===== src/rtl/i2c_pkg.sv =====
// Shared definitions for the I2C register bank.
//   state_t     : controller FSM state encoding
//   SYNC_STAGES : depth of the clock-domain synchronizers
package i2c_pkg;

  localparam int SYNC_STAGES = 2;

  typedef enum logic [1:0] {
    IDLE       = 2'd0,
    AWAIT_PTR  = 2'd1,
    WRITE_DATA = 2'd2,
    READ_DATA  = 2'd3
  } state_t;

endpackage


===== src/rtl/toggle_sync.sv =====
// Brings an asynchronous toggle signal into the clk domain and turns each
// level change into a single-cycle event.
//   clk    : destination clock
//   rst_n  : asynchronous active-low reset, clears every flop
//   toggle : asynchronous toggle input
//   pulse  : one-clk event, high while stage 2 and stage 3 disagree
module toggle_sync
  import i2c_pkg::*;
(
  input  logic clk,
  input  logic rst_n,
  input  logic toggle,
  output logic pulse
);

  // sync[0..SYNC_STAGES-1] are the metastability stages; sync[SYNC_STAGES]
  // holds the previous synchronized level for edge detection.
  logic [SYNC_STAGES:0] sync;

  always_ff @(posedge clk or negedge rst_n) begin
    if (!rst_n) begin
      sync <= '0;
    end else begin
      sync <= {sync[SYNC_STAGES-1:0], toggle};
    end
  end

  assign pulse = sync[SYNC_STAGES] ^ sync[SYNC_STAGES-1];

endmodule


===== src/rtl/i2c_reg_bank.sv =====
// Register bank behind an I2C target front end. The bus side writes through
// an auto-incrementing pointer (first byte after a write START is the
// pointer); the bus side reads through tx_byte. A local host port has
// direct random access.
//   clk, rst_n          : clock, asynchronous active-low reset
//   rx_byte, rx_toggle  : received byte and its per-byte toggle
//   start_toggle, rw    : START toggle and bus direction (1 = read)
//   tx_ack_toggle       : toggles when tx_byte has been shifted out
//   tx_byte             : registered regs[ptr] for the next read slot
//   host_addr/we/wdata  : local write port
//   host_rdata          : combinational read of regs[host_addr]
//   bus_wr_strobe/addr/data : one-clk report of each bus write
//
// state      | meaning
// -----------+---------------------------------------------------
// IDLE       | no transaction since reset; rx/tx_ack ignored
// AWAIT_PTR  | write START seen; next rx byte loads the pointer
// WRITE_DATA | each rx byte writes regs[ptr], then ptr++
// READ_DATA  | tx_byte follows regs[ptr]; each tx_ack does ptr++
module i2c_reg_bank
  import i2c_pkg::*;
#(
  parameter int         NUM_REGS  = 16,
  parameter logic [7:0] RESET_VAL = 8'h00
) (
  input  logic                        clk,
  input  logic                        rst_n,
  input  logic [7:0]                  rx_byte,
  input  logic                        rx_toggle,
  input  logic                        start_toggle,
  input  logic                        rw,
  input  logic                        tx_ack_toggle,
  output logic [7:0]                  tx_byte,
  input  logic [$clog2(NUM_REGS)-1:0] host_addr,
  input  logic                        host_we,
  input  logic [7:0]                  host_wdata,
  output logic [7:0]                  host_rdata,
  output logic                        bus_wr_strobe,
  output logic [$clog2(NUM_REGS)-1:0] bus_wr_addr,
  output logic [7:0]                  bus_wr_data
);

  localparam int AW = $clog2(NUM_REGS);

  logic rx_evt;
  logic start_evt;
  logic tx_evt;
  logic [SYNC_STAGES-1:0] rw_sync;
  logic rw_s;

  state_t state;
  state_t ent_state;
  state_t state_nxt;
  logic [AW-1:0] ptr;
  logic [AW-1:0] ptr_nxt;
  logic          bus_we;
  logic [7:0]    regs [NUM_REGS];

  toggle_sync u_rx_sync (
    .clk    (clk),
    .rst_n  (rst_n),
    .toggle (rx_toggle),
    .pulse  (rx_evt)
  );

  toggle_sync u_start_sync (
    .clk    (clk),
    .rst_n  (rst_n),
    .toggle (start_toggle),
    .pulse  (start_evt)
  );

  toggle_sync u_tx_ack_sync (
    .clk    (clk),
    .rst_n  (rst_n),
    .toggle (tx_ack_toggle),
    .pulse  (tx_evt)
  );

  // rw is a level, so it only needs the plain synchronizer; it is stable
  // well before the START toggle that makes it relevant.
  always_ff @(posedge clk or negedge rst_n) begin
    if (!rst_n) begin
      rw_sync <= '0;
    end else begin
      rw_sync <= {rw_sync[SYNC_STAGES-2:0], rw};
    end
  end

  assign rw_s = rw_sync[SYNC_STAGES-1];

  always_ff @(posedge clk or negedge rst_n) begin
    if (!rst_n) begin
      state <= IDLE;
      ptr   <= '0;
    end else begin
      state <= state_nxt;
      ptr   <= ptr_nxt;
    end
  end

  // A START is applied before anything else in the same clk, so a byte
  // arriving together with it is interpreted in the post-START state.
  always_comb begin
    ent_state = state;
    state_nxt = state;
    ptr_nxt   = ptr;
    bus_we    = 1'b0;

    if (start_evt) begin
      ent_state = rw_s ? READ_DATA : AWAIT_PTR;
    end
    state_nxt = ent_state;

    unique case (ent_state)
      AWAIT_PTR: begin
        if (rx_evt) begin
          ptr_nxt   = rx_byte[AW-1:0];
          state_nxt = WRITE_DATA;
        end
      end
      WRITE_DATA: begin
        if (rx_evt) begin
          bus_we  = 1'b1;
          ptr_nxt = AW'(ptr + 1'b1);
        end
      end
      READ_DATA: begin
        if (tx_evt) begin
          ptr_nxt = AW'(ptr + 1'b1);
        end
      end
      default: begin
      end
    endcase
  end

  // The bus write is issued after the host write so that, on an address
  // collision, the later non-blocking assignment (the bus) wins.
  always_ff @(posedge clk or negedge rst_n) begin
    if (!rst_n) begin
      for (int i = 0; i < NUM_REGS; i++) begin
        regs[i] <= RESET_VAL;
      end
    end else begin
      if (host_we) begin
        regs[host_addr] <= host_wdata;
      end
      if (bus_we) begin
        regs[ptr] <= rx_byte;
      end
    end
  end

  always_ff @(posedge clk or negedge rst_n) begin
    if (!rst_n) begin
      tx_byte       <= RESET_VAL;
      bus_wr_strobe <= 1'b0;
      bus_wr_addr   <= '0;
      bus_wr_data   <= 8'h00;
    end else begin
      tx_byte       <= regs[ptr];
      bus_wr_strobe <= bus_we;
      if (bus_we) begin
        bus_wr_addr <= ptr;
        bus_wr_data <= rx_byte;
      end
    end
  end

  assign host_rdata = regs[host_addr];

endmodule

===== config.mk =====
export PLATFORM = asap7
export DESIGN_NAME = i2c_reg_bank
export DESIGN_NICKNAME = d
export VERILOG_FILES = /design/src/rtl/i2c_pkg.sv /design/src/rtl/toggle_sync.sv /design/src/rtl/i2c_reg_bank.sv
export SDC_FILE = /design/constraint.sdc
export NUM_CORES = 1
export LEC_CHECK = 0
export ABC_CLOCK_PERIOD_IN_PS = 600
export BUFFER_PORTS_ARGS = -buffer_cell BUFx2_ASAP7_75t_R
export CAP_MARGIN = 0
export CORE_MARGIN = 1
export CORE_UTILIZATION = 60
export CORNER = TC
export DETAILED_ROUTE_END_ITERATION = 7
export GPL_ROUTABILITY_DRIVEN = 0
export PLACE_DENSITY = 0.77
export SLEW_MARGIN = 0
export SYNTH_ARGS = -nofsm -noshare
export SYNTH_HDL_FRONTEND = slang
export SYNTH_SLANG_ARGS = --single-unit
export TNS_END_PERCENT = 100

===== constraint.sdc =====
# times in ps, capacitances in fF
create_clock -name clk -period 600 [get_ports clk]
set_input_delay 30 -clock clk [delete_from_list [all_inputs] [get_ports clk]]
set_output_delay 30 -clock clk [all_outputs]
set_load 1 [all_outputs]

==> results.ini, run 1 <==
[drt]
firstDrtPassIters=4
num_vias=13800
wl_um=4640
dr.first_iter.drc_count=526
routed_via_density=8.76
drc=0
ant_nets=0
wire_per_inst_um=2.95

[clock_tree]
clock_sinks=166
numCtsBuffers=17
root_buffer=BUFx4
clkLatencyLatePin_ps=87
clockBufferDepth=2
cts_resized=0
cts_tree=built
htree_num_levels=4
cts.reportedPaths.clkPinSlew_ps=20

[critical_path]
critical_path_required_ps=675
cp_max_fo=25
endpoint_kind=flop
start_kind=flop
crit_type=flop to flop
worstPathArrival_ps=517

[synth]
syn_avg_cell_area_um2=0.130
synthCells=1265
ys_ff_latch=166
yosysTopAreaCell=DFFASRHQNx1
ys_top_cells_by_area=DFFASRHQNx1, OA211x2, NAND2x1
ys_warn_count=1
synth_top_cell_area_share=0.382
seq_area_frac_synth=0.382
synth_area_um2=165
synth_cell_type_count=32

[sta]
worst_slack_ps=158
period_share=0.737
hold_slack_ps=3.94
finalSetupViolCount=0
setup_tns_ps=0
final.setup_skew_ps=6.15
finalCriticalPeriod_ps=442
tightest_slew_ps=264
finalHoldViolCount=0
max_freq_mhz=2260
maxSlewViolCount=0
rsz0062_at_grt=no
max_slew_margin=0.175

[power]
clockPowerShare=0.158
power_density_mw_per_mm2=9780
peakVddDrop_mv=5.55
intPower_w=0.00109
p_seq_frac=0.361
switchingPower_w=0.000671
p_comb_frac=0.481
p_leak_nw=115
sw_frac_of_total=0.381
p_total_w=0.00176

[hold_path]
hp-class=input port to flop

[finish]
diodes=0
design_area_um2=180
fillers=1524
layout-drive-gt1-share=0.321
area_growth_pct=9.27
final_cell_mix=NAND2x1, OA211x2, DFFASRHQNx1, TIEHIx1, INVx1
mostFrequentLayoutCell=NAND2x1
finalNetCount=1466

[floorplanning]
die_h_um=18.6
initial_utilization=0.605
die_w_um=18.6
io_pins=56
row_count=61
core_um2=272
dieArea_um2=345

[global_route]
grt_pass1_wl_um=6740
track_usage=0.161
grt-ovfl-total=0
grt_max_degree=113
first_global_vias=11400

[placed_design]
io_buffers=55
hpwl_um=3160
place_ws_ps=174
place_area_um2=172

[run_status]
status=complete, no violations

[run]
maxCapViolCount=0

## area by class of cell
class,instances,area (um^2),area share
Clock buffer,22,4.07,0.0226
Clock inverter,9,1.04,0.00575
Inverter,124,5.47,0.0304
Multi-Input combinational cell,856,87.4,0.486
Sequential cell,166,62.9,0.350
Tap cell,122,3.56,0.0198
Tie cell,166,7.26,0.0404
Timing Repair Buffer,108,8.21,0.0456
## synth_stat cells (all sizes together)
| library cell | count |
|---|---|
| AND2 | 13 |
| AND3 | 22 |
| AND4 | 7 |
| AND5 | 5 |
| AO21 | 78 |
| AO221 | 3 |
| AOI21 | 84 |
| AOI221 | 1 |
| BUF | 118 |
| DFFASRHQN | 166 |
| INV | 124 |
| MAJ | 1 |
| NAND2 | 259 |
| NAND3 | 1 |
| NOR2 | 39 |
| OA21 | 29 |
| OA211 | 234 |
| OA33 | 16 |
| OR2 | 16 |
| OR3 | 11 |
| OR4 | 27 |
| OR5 | 5 |
| TIEHI | 1 |
| XNOR2 | 2 |
| XOR2 | 3 |
## critical path: stages, from the launching register on
cell         delay, ps
DFFASRHQNx1         74
XNOR2x1             37
OR4x2               83
INVx1               80
BUFx3               51
AND3x1              70
AOI21x1             19
## power by group through the flow
stage,clock [W],combinational [W],sequential (W)
after floorplan,0,0.000720,0.000608
after global placement,0,0.000814,0.000637
after detailed placement,0,0.000824,0.000638
after CTS,0.000276,0.000830,0.000631
after global routing,0.000286,0.000872,0.000639
final,0.000278,0.000847,0.000635
## through the flow
step	instances	utilization
2_1_floorplan	1430	-
3_3_place_gp	1502	0.632
3_5_place_dp	1502	0.632
4_1_cts	1572	0.661
5_1_grt	1573	0.661
6_report	1573	0.661
## per-layer routing
| layer | up-vias | wire [um] | GRT usage |
|---|---|---|---|
| M1 | 4610 | - | - |
| M2 | 7436 | 1400 | 0.377 |
| M3 | 1565 | 2280 | 0.328 |
| M4 | 173 | 792 | 0.0471 |
| M5 | 0 | 161 | 0.0387 |
| M6 | 0 | 0 | 0 |
| M7 | - | 0 | 0 |
## sequential cells by signal, indices dropped and copies added, names as in the netlist
signal / count
state: 2
bus_wr_data: 8
ptr: 4
bus_wr_addr: 4
rw_sync: 2
u_tx_ack_sync.sync: 3
bus_wr_strobe: 1
u_start_sync.sync: 3
u_rx_sync.sync: 3
regs: 128
tx_byte: 8
## final timing paths
check                                  start    endpoint  slack (ps)  cells past startpoint
min                               rx_byte[5]   regs[109]           4                      4
min reg2reg                       rw_sync[0]  rw_sync[1]          47                      1
min in group asynchronous              rst_n    regs[61]           4                      4
max in group asynchronous              rst_n    regs[69]         459                      5
max                        u_rx_sync.sync[1]    regs[75]         158                      6
max reg2reg                u_rx_sync.sync[1]    regs[75]         158                      6
## kinds of logic after synthesis
group           after synthesis  share of synthesized area
buf+inv                     242                     0.0868
compound gates              445                      0.303
fa+ha+maj                     1                   0.000797
other cells                   1                   0.000266
flops                       166                      0.382
xor+xnor                      5                    0.00496
simple gates                405                      0.222
## repair_timing
item / CTS / global route
endpoints found under the hold margin: 130 / 1
hold buffers: 39 / 1
setup buffers: 0 / 0
(Power assumes the default switching activity.)
==> run 2: changes to the inputs <==
--- a/config.mk
+++ b/config.mk
@@ -5,7 +5,7 @@
 export SDC_FILE = /design/constraint.sdc
 export NUM_CORES = 1
 export LEC_CHECK = 0
-export ABC_CLOCK_PERIOD_IN_PS = 600
+export ABC_CLOCK_PERIOD_IN_PS = 440
 export BUFFER_PORTS_ARGS = -buffer_cell BUFx2_ASAP7_75t_R
 export CAP_MARGIN = 0
 export CORE_MARGIN = 1
==> constraint.sdc (replaced) <==
# times in ps, capacitances in fF
create_clock -name clk -period 440 [get_ports clk]
set_input_delay 22 -clock clk [delete_from_list [all_inputs] [get_ports clk]]
set_output_delay 22 -clock clk [all_outputs]
set_load 1 [all_outputs]
==> results.ini, run 2 (synthesis gave the netlist of run 1 again) <==
[placed_design]
place_ws_ps=57.8  ; -116 ps
io_buffers=55  ; unchanged
placedCellCount=1506  ; +0.27%
hpwl_um=3080  ; -2.5%

[clock_tree]
cts_setup_buffers=0  ; unchanged
cts_tree=built
numCtsBuffers=17  ; unchanged
htree_num_levels=4  ; unchanged
clkLatencyLatePin_ps=88  ; about the same
cts.reportedPaths.clkPinSlew_ps=17  ; -2 ps
root_buffer=BUFx4
clockBufferDepth=2  ; unchanged
clock_sinks=166  ; unchanged

[finish]
mostFrequentLayoutCell=NAND2x1
finalNetCount=1478  ; +0.82%
diodes=0  ; unchanged
final_cells=1586  ; +0.83%
largest_register_ffs=128  ; unchanged
final_cell_mix=NAND2x1, OA211x2, DFFASRHQNx1, TIEHIx1, INVx1
largestRegisters=regs x128, bus_wr_data x8, tx_byte x8
top_register=regs
fin_util=0.667  ; +0.00611
layout-drive-gt1-share=0.327  ; +0.00603
area_growth_pct=10.3

[power]
peakVddDrop_mv=7.88  ; +42%
p_seq_frac=0.357  ; -0.004
intPower_w=0.00148  ; +36%
power_density_mw_per_mm2=13200  ; +35%
p_comb_frac=0.482  ; about the same
sw_frac_of_total=0.381  ; about the same
p_leak_nw=117  ; +1.6%
clockPowerShare=0.161  ; +0.003
switchingPower_w=0.000914  ; +36%

[run]
maxCapViolCount=0  ; unchanged

[floorplanning]
row_count=61  ; unchanged
core_um2=272  ; unchanged
initial_utilization=0.605  ; unchanged
die_h_um=18.6  ; unchanged
dieArea_um2=345  ; unchanged
io_pins=56  ; unchanged
die_w_um=18.6  ; unchanged

[sta]
max_freq_mhz=2550  ; +13%
period_share=0.891  ; +0.154
finalSetupViolCount=0  ; unchanged
final.setup_skew_ps=6.02  ; -0.132 ps
rsz0062_at_grt=no
setup_tns_ps=0  ; unchanged
hold_slack_ps=5.89  ; +1.95 ps
worst_slack_ps=48.1  ; -110 ps
finalHoldViolCount=0  ; unchanged
finalCriticalPeriod_ps=392  ; -50.3 ps
tightest_slew_ps=196  ; -67.9 ps
max_slew_margin=0.387  ; +0.212
maxSlewViolCount=0  ; unchanged

[critical_path]
crit_type=flop to flop
worstPathArrival_ps=458  ; -59 ps
crit_chain=XNOR2x1 > OR4x2 > BUFx3 > OR3x1 > OA211x2 > NOR2x1
endpoint_kind=flop
cp_slowest_cell=OR3x1
critical_path_required_ps=506  ; -168 ps
start_kind=flop
worstReg2RegStart=u_rx_sync.sync[1]
critPathLaunch=u_rx_sync.sync[1]
crit_path_max_incr_delay_ps=83  ; about the same
cp_max_fo=24  ; -4.0%

[drt]
wl_um=4630  ; -0.15%
route.m4.wl_um=823  ; +3.9%
routed_via_density=8.56  ; -2.3%
wire_per_inst_um=2.92  ; -0.97%
drc=0  ; unchanged
dr.first_iter.drc_count=476  ; -9.5%
num_vias=13600  ; -1.5%
drt-m2-wl_um=1380  ; -1.3%
ant_nets=0  ; unchanged
wl_m3_um=2270  ; -0.61%
firstDrtPassIters=5  ; +1

[global_route]
grt-ovfl-total=0  ; unchanged
first_global_vias=11600  ; +1.8%
track_usage=0.162  ; +0.000823
grt_pass1_wl_um=6780  ; +0.55%
grt_max_degree=113  ; unchanged

[hold_path]
hp-class=input port to async pin

[run_status]
status=complete, no violations

-- run 2: worst max-delay path, delay by kind of cell, from the launching register on --
family	cells	cell delay, ps
and+or+nand+nor	3	146
DFF	1	73
AOI/OAI and AO/OA	1	67
xor gates and xnor gates	1	37
buffers and inverters	1	37
-- run 2: power by group through the flow --
stage                     Sequential [W]  Combinational [W]  Clock, W
after floorplan                 0.000829           0.000982         0
after global placement          0.000859            0.00112         0
after detailed placement        0.000860            0.00113         0
after CTS                       0.000852            0.00114  0.000383
after global routing            0.000862            0.00119  0.000397
final                           0.000855            0.00116  0.000385
-- run 2: path summary, 6_finish.rpt --
| check | end | slack [ps] | depth (start not counted) |
|---|---|---|---|
| max | regs[109] | 48 | 6 |
| max in group asynchronous | regs[18] | 368 | 5 |
| min reg2reg | rw_sync[1] | 47 | 1 |
| min | regs[93] | 6 | 5 |
| max reg2reg | regs[109] | 48 | 6 |
| min in group clk | regs[6] | 8 | 4 |
-- run 2: layer usage --
metal / up-vias / GRT usage
M1: 4636 / -
M2: 7512 / 0.369
M3: 1286 / 0.325
M4: 137 / 0.0640
M5: 2 / 0.0403
M6: 0 / 0
M7: - / 0
-- run 2: timing repair --
action	CTS	global route
endpoints found under the setup margin	0	0
endpoints found under the hold margin	122	0
hold buffers	48	0
-- run 2: layout make-up --
type,instances,area [um^2]
Clock buffer,21,3.89
Clock inverter,11,1.55
Fill cell,1481,90.6
Timing Repair Buffer,120,9.54
Tap cell,122,3.56
Multi-Input combinational cell,856,87.4
Inverter,124,5.47
Sequential cell,166,62.9
Tie cell,166,7.26
-- run 2: metrics by stage --
step | cell area [um^2] | power (W)
3_3_place_gp | 173 | 0.00198
2_1_floorplan | 172 | 0.00181
4_1_cts | 182 | 0.00237
5_1_grt | 182 | 0.00245
6_report | 182 | 0.00240
3_5_place_dp | 173 | 0.00199
==> run 3: changes to the inputs <==
==> constraint.sdc (replaced) <==
# times in ps, capacitances in fF
create_clock -name clk -period 440 [get_ports clk]
set_input_delay 88 -clock clk [delete_from_list [all_inputs] [get_ports clk]]
set_output_delay 88 -clock clk [all_outputs]
set_load 1 [all_outputs]
==> results.ini, run 3 (synthesis gave the netlist of run 1 again) <==
[drt]
firstDrtPassIters=6  ; +1
ant_nets=0  ; unchanged
wl_m3_um=2190  ; -3.5%
dr.first_iter.drc_count=617  ; +30%
wl_um=4430  ; -4.2%
routed_via_density=8.62  ; +0.71%
drc=0  ; unchanged
route.m4.wl_um=712  ; -13%
wire_per_inst_um=2.85  ; -2.3%
drt-m2-wl_um=1350  ; -2.0%
num_vias=13400  ; -1.3%

[run_status]
status=complete, no violations

[critical_path]
endpoint_kind=output port
critical_path_required_ps=352  ; -154 ps
worstPathArrival_ps=326  ; -133 ps
cp_max_fo=45  ; +88%
crit_type=input port to output port
start_kind=input port

[sta]
finalCriticalPeriod_ps=414  ; +21.7 ps
setup_tns_ps=0  ; unchanged
period_share=0.940  ; +0.0493
max_slew_margin=0.281  ; -0.107
rsz0062_at_grt=no
max_freq_mhz=2420  ; -5.2%
maxSlewViolCount=0  ; unchanged
finalSetupViolCount=0  ; unchanged
finalHoldViolCount=0  ; unchanged
tightest_slew_ps=230  ; +34.1 ps
final.setup_skew_ps=6.48  ; +0.460 ps

[clock_tree]
htree_num_levels=4  ; unchanged
cts_setup_buffers=0  ; unchanged
cts.reportedPaths.clkPinSlew_ps=18  ; about the same
numCtsBuffers=17  ; unchanged
clkLatencyLatePin_ps=88  ; about the same
root_buffer=BUFx4
clock_sinks=166  ; unchanged
clockBufferDepth=2  ; unchanged
cts_tree=built

[power]
p_comb_frac=0.482  ; about the same
clockPowerShare=0.159  ; -0.002
p_leak_nw=116  ; -0.69%
sw_frac_of_total=0.381  ; about the same
switchingPower_w=0.000913  ; about the same
intPower_w=0.00148  ; -0.12%
peakVddDrop_mv=7.51  ; -4.7%
power_density_mw_per_mm2=13400  ; +1.2%
p_seq_frac=0.359  ; +0.002

[floorplanning]
die_w_um=18.6  ; unchanged
die_h_um=18.6  ; unchanged
dieArea_um2=345  ; unchanged
row_count=61  ; unchanged
initial_utilization=0.605  ; unchanged
io_pins=56  ; unchanged
core_um2=272  ; unchanged

[global_route]
first_global_vias=11200  ; -3.0%
grt_max_degree=113  ; unchanged
grt-ovfl-total=0  ; unchanged
grt_pass1_wl_um=6480  ; -4.4%
track_usage=0.154  ; -0.00783

[finish]
top_register=regs
largest_register_ffs=128  ; unchanged
fin_util=0.659  ; -0.00873
diodes=0  ; unchanged
layout-drive-gt1-share=0.313  ; -0.0146
largestRegisters=regs x128, bus_wr_data x8, tx_byte x8
finalNetCount=1447  ; -2.1%
fillers=1484  ; +0.20%
area_growth_pct=8.84
final_cells=1555  ; -2.0%
mostFrequentLayoutCell=NAND2x1
final_cell_mix=NAND2x1, OA211x2, DFFASRHQNx1, TIEHIx1, INVx1

[run]
maxCapViolCount=0  ; unchanged

[placed_design]
hpwl_um=3130  ; +1.5%
io_buffers=55  ; unchanged
placedCellCount=1519  ; +0.86%

[hold_path]
hp-class=input port to flop

run 3: changes by cell type in the layout (fill, tap and decap cells not counted):
cell,before,now
BUFx2,103,59
BUFx3,11,21
BUFx10,18,20
BUFx6f,5,7
BUFx8,2,0
CKINVDCx6p67,2,0
INVx6,2,4
INVx3,1,2
run 3: worst paths after layout:
path                                            start  slack, ps                     to  depth (start not counted)
worst max-delay path                     host_addr[1]         26          host_rdata[5]                          8
worst min-delay path                               rw         16             rw_sync[0]                          2
worst max register to register      u_rx_sync.sync[1]         43              regs[109]                          6
worst min register to register  u_tx_ack_sync.sync[0]         47  u_tx_ack_sync.sync[1]                          1
max in group asynchronous                       rst_n        269               regs[17]                          2
min in group asynchronous                       rst_n         28              regs[121]                          1
run 3: metrics by stage:
| step | hold slack, ps | worst slack, ps | cell area (um^2) | total power (W) |
|---|---|---|---|---|
| 6_report | 16.4 | 26.4 | 179 | 0.00239 |
| 4_1_cts | 14.6 | 34.5 | 179 | 0.00237 |
| 3_3_place_gp | 47.3 | 36.3 | 174 | 0.00198 |
| 3_5_place_dp | 48.2 | 35.7 | 174 | 0.00200 |
| 2_1_floorplan | 46.6 | 60.9 | 172 | 0.00181 |
| 5_1_grt | 10.7 | 26.5 | 179 | 0.00245 |
run 3: metal layers:
| metal | vias up | GRT usage | part of all wire |
|---|---|---|---|
| M1 | 4573 | - | - |
| M2 | 7343 | 0.349 | 0.30 |
| M3 | 1323 | 0.313 | 0.49 |
| M4 | 156 | 0.0536 | 0.16 |
| M5 | 7 | 0.0431 | 0.038 |
| M6 | 0 | 0 | 0.0025 |
| M7 | - | 0 | 0 |
run 3: power by group through the flow:
stage | clock network [W] | logic (W) | registers (W)
after global placement | 0 | 0.00112 | 0.000865
final | 0.000380 | 0.00115 | 0.000860
after global routing | 0.000394 | 0.00119 | 0.000868
after detailed placement | 0 | 0.00113 | 0.000866
after CTS | 0.000381 | 0.00114 | 0.000857
after floorplan | 0 | 0.000982 | 0.000829
run 3: area by class of cell:
cell class	instances	area, um^2	area share
tie cells	166	7.26	0.0405
repair buffers	89	7.60	0.0424
clock buffers	20	3.85	0.0215
inverters	124	5.47	0.0305
well taps	122	3.56	0.0199
multi-input cells	856	87.4	0.488
clock inverters	12	1.15	0.00643
flip-flops and latches	166	62.9	0.351
run 3: what timing repair did:
item	CTS	global route
hold buffers	4	0
setup endpoints to repair	0	0
hold endpoints to repair	4	0
gates resized for setup	0	0
run 3: worst max-delay path: stages:
cell	delay, ps
BUFx2	22
INVx2	14
BUFx10	31
NAND2x1	14
OA211x2	36
OA33x2	40
OA211x2	38
BUFx2	21
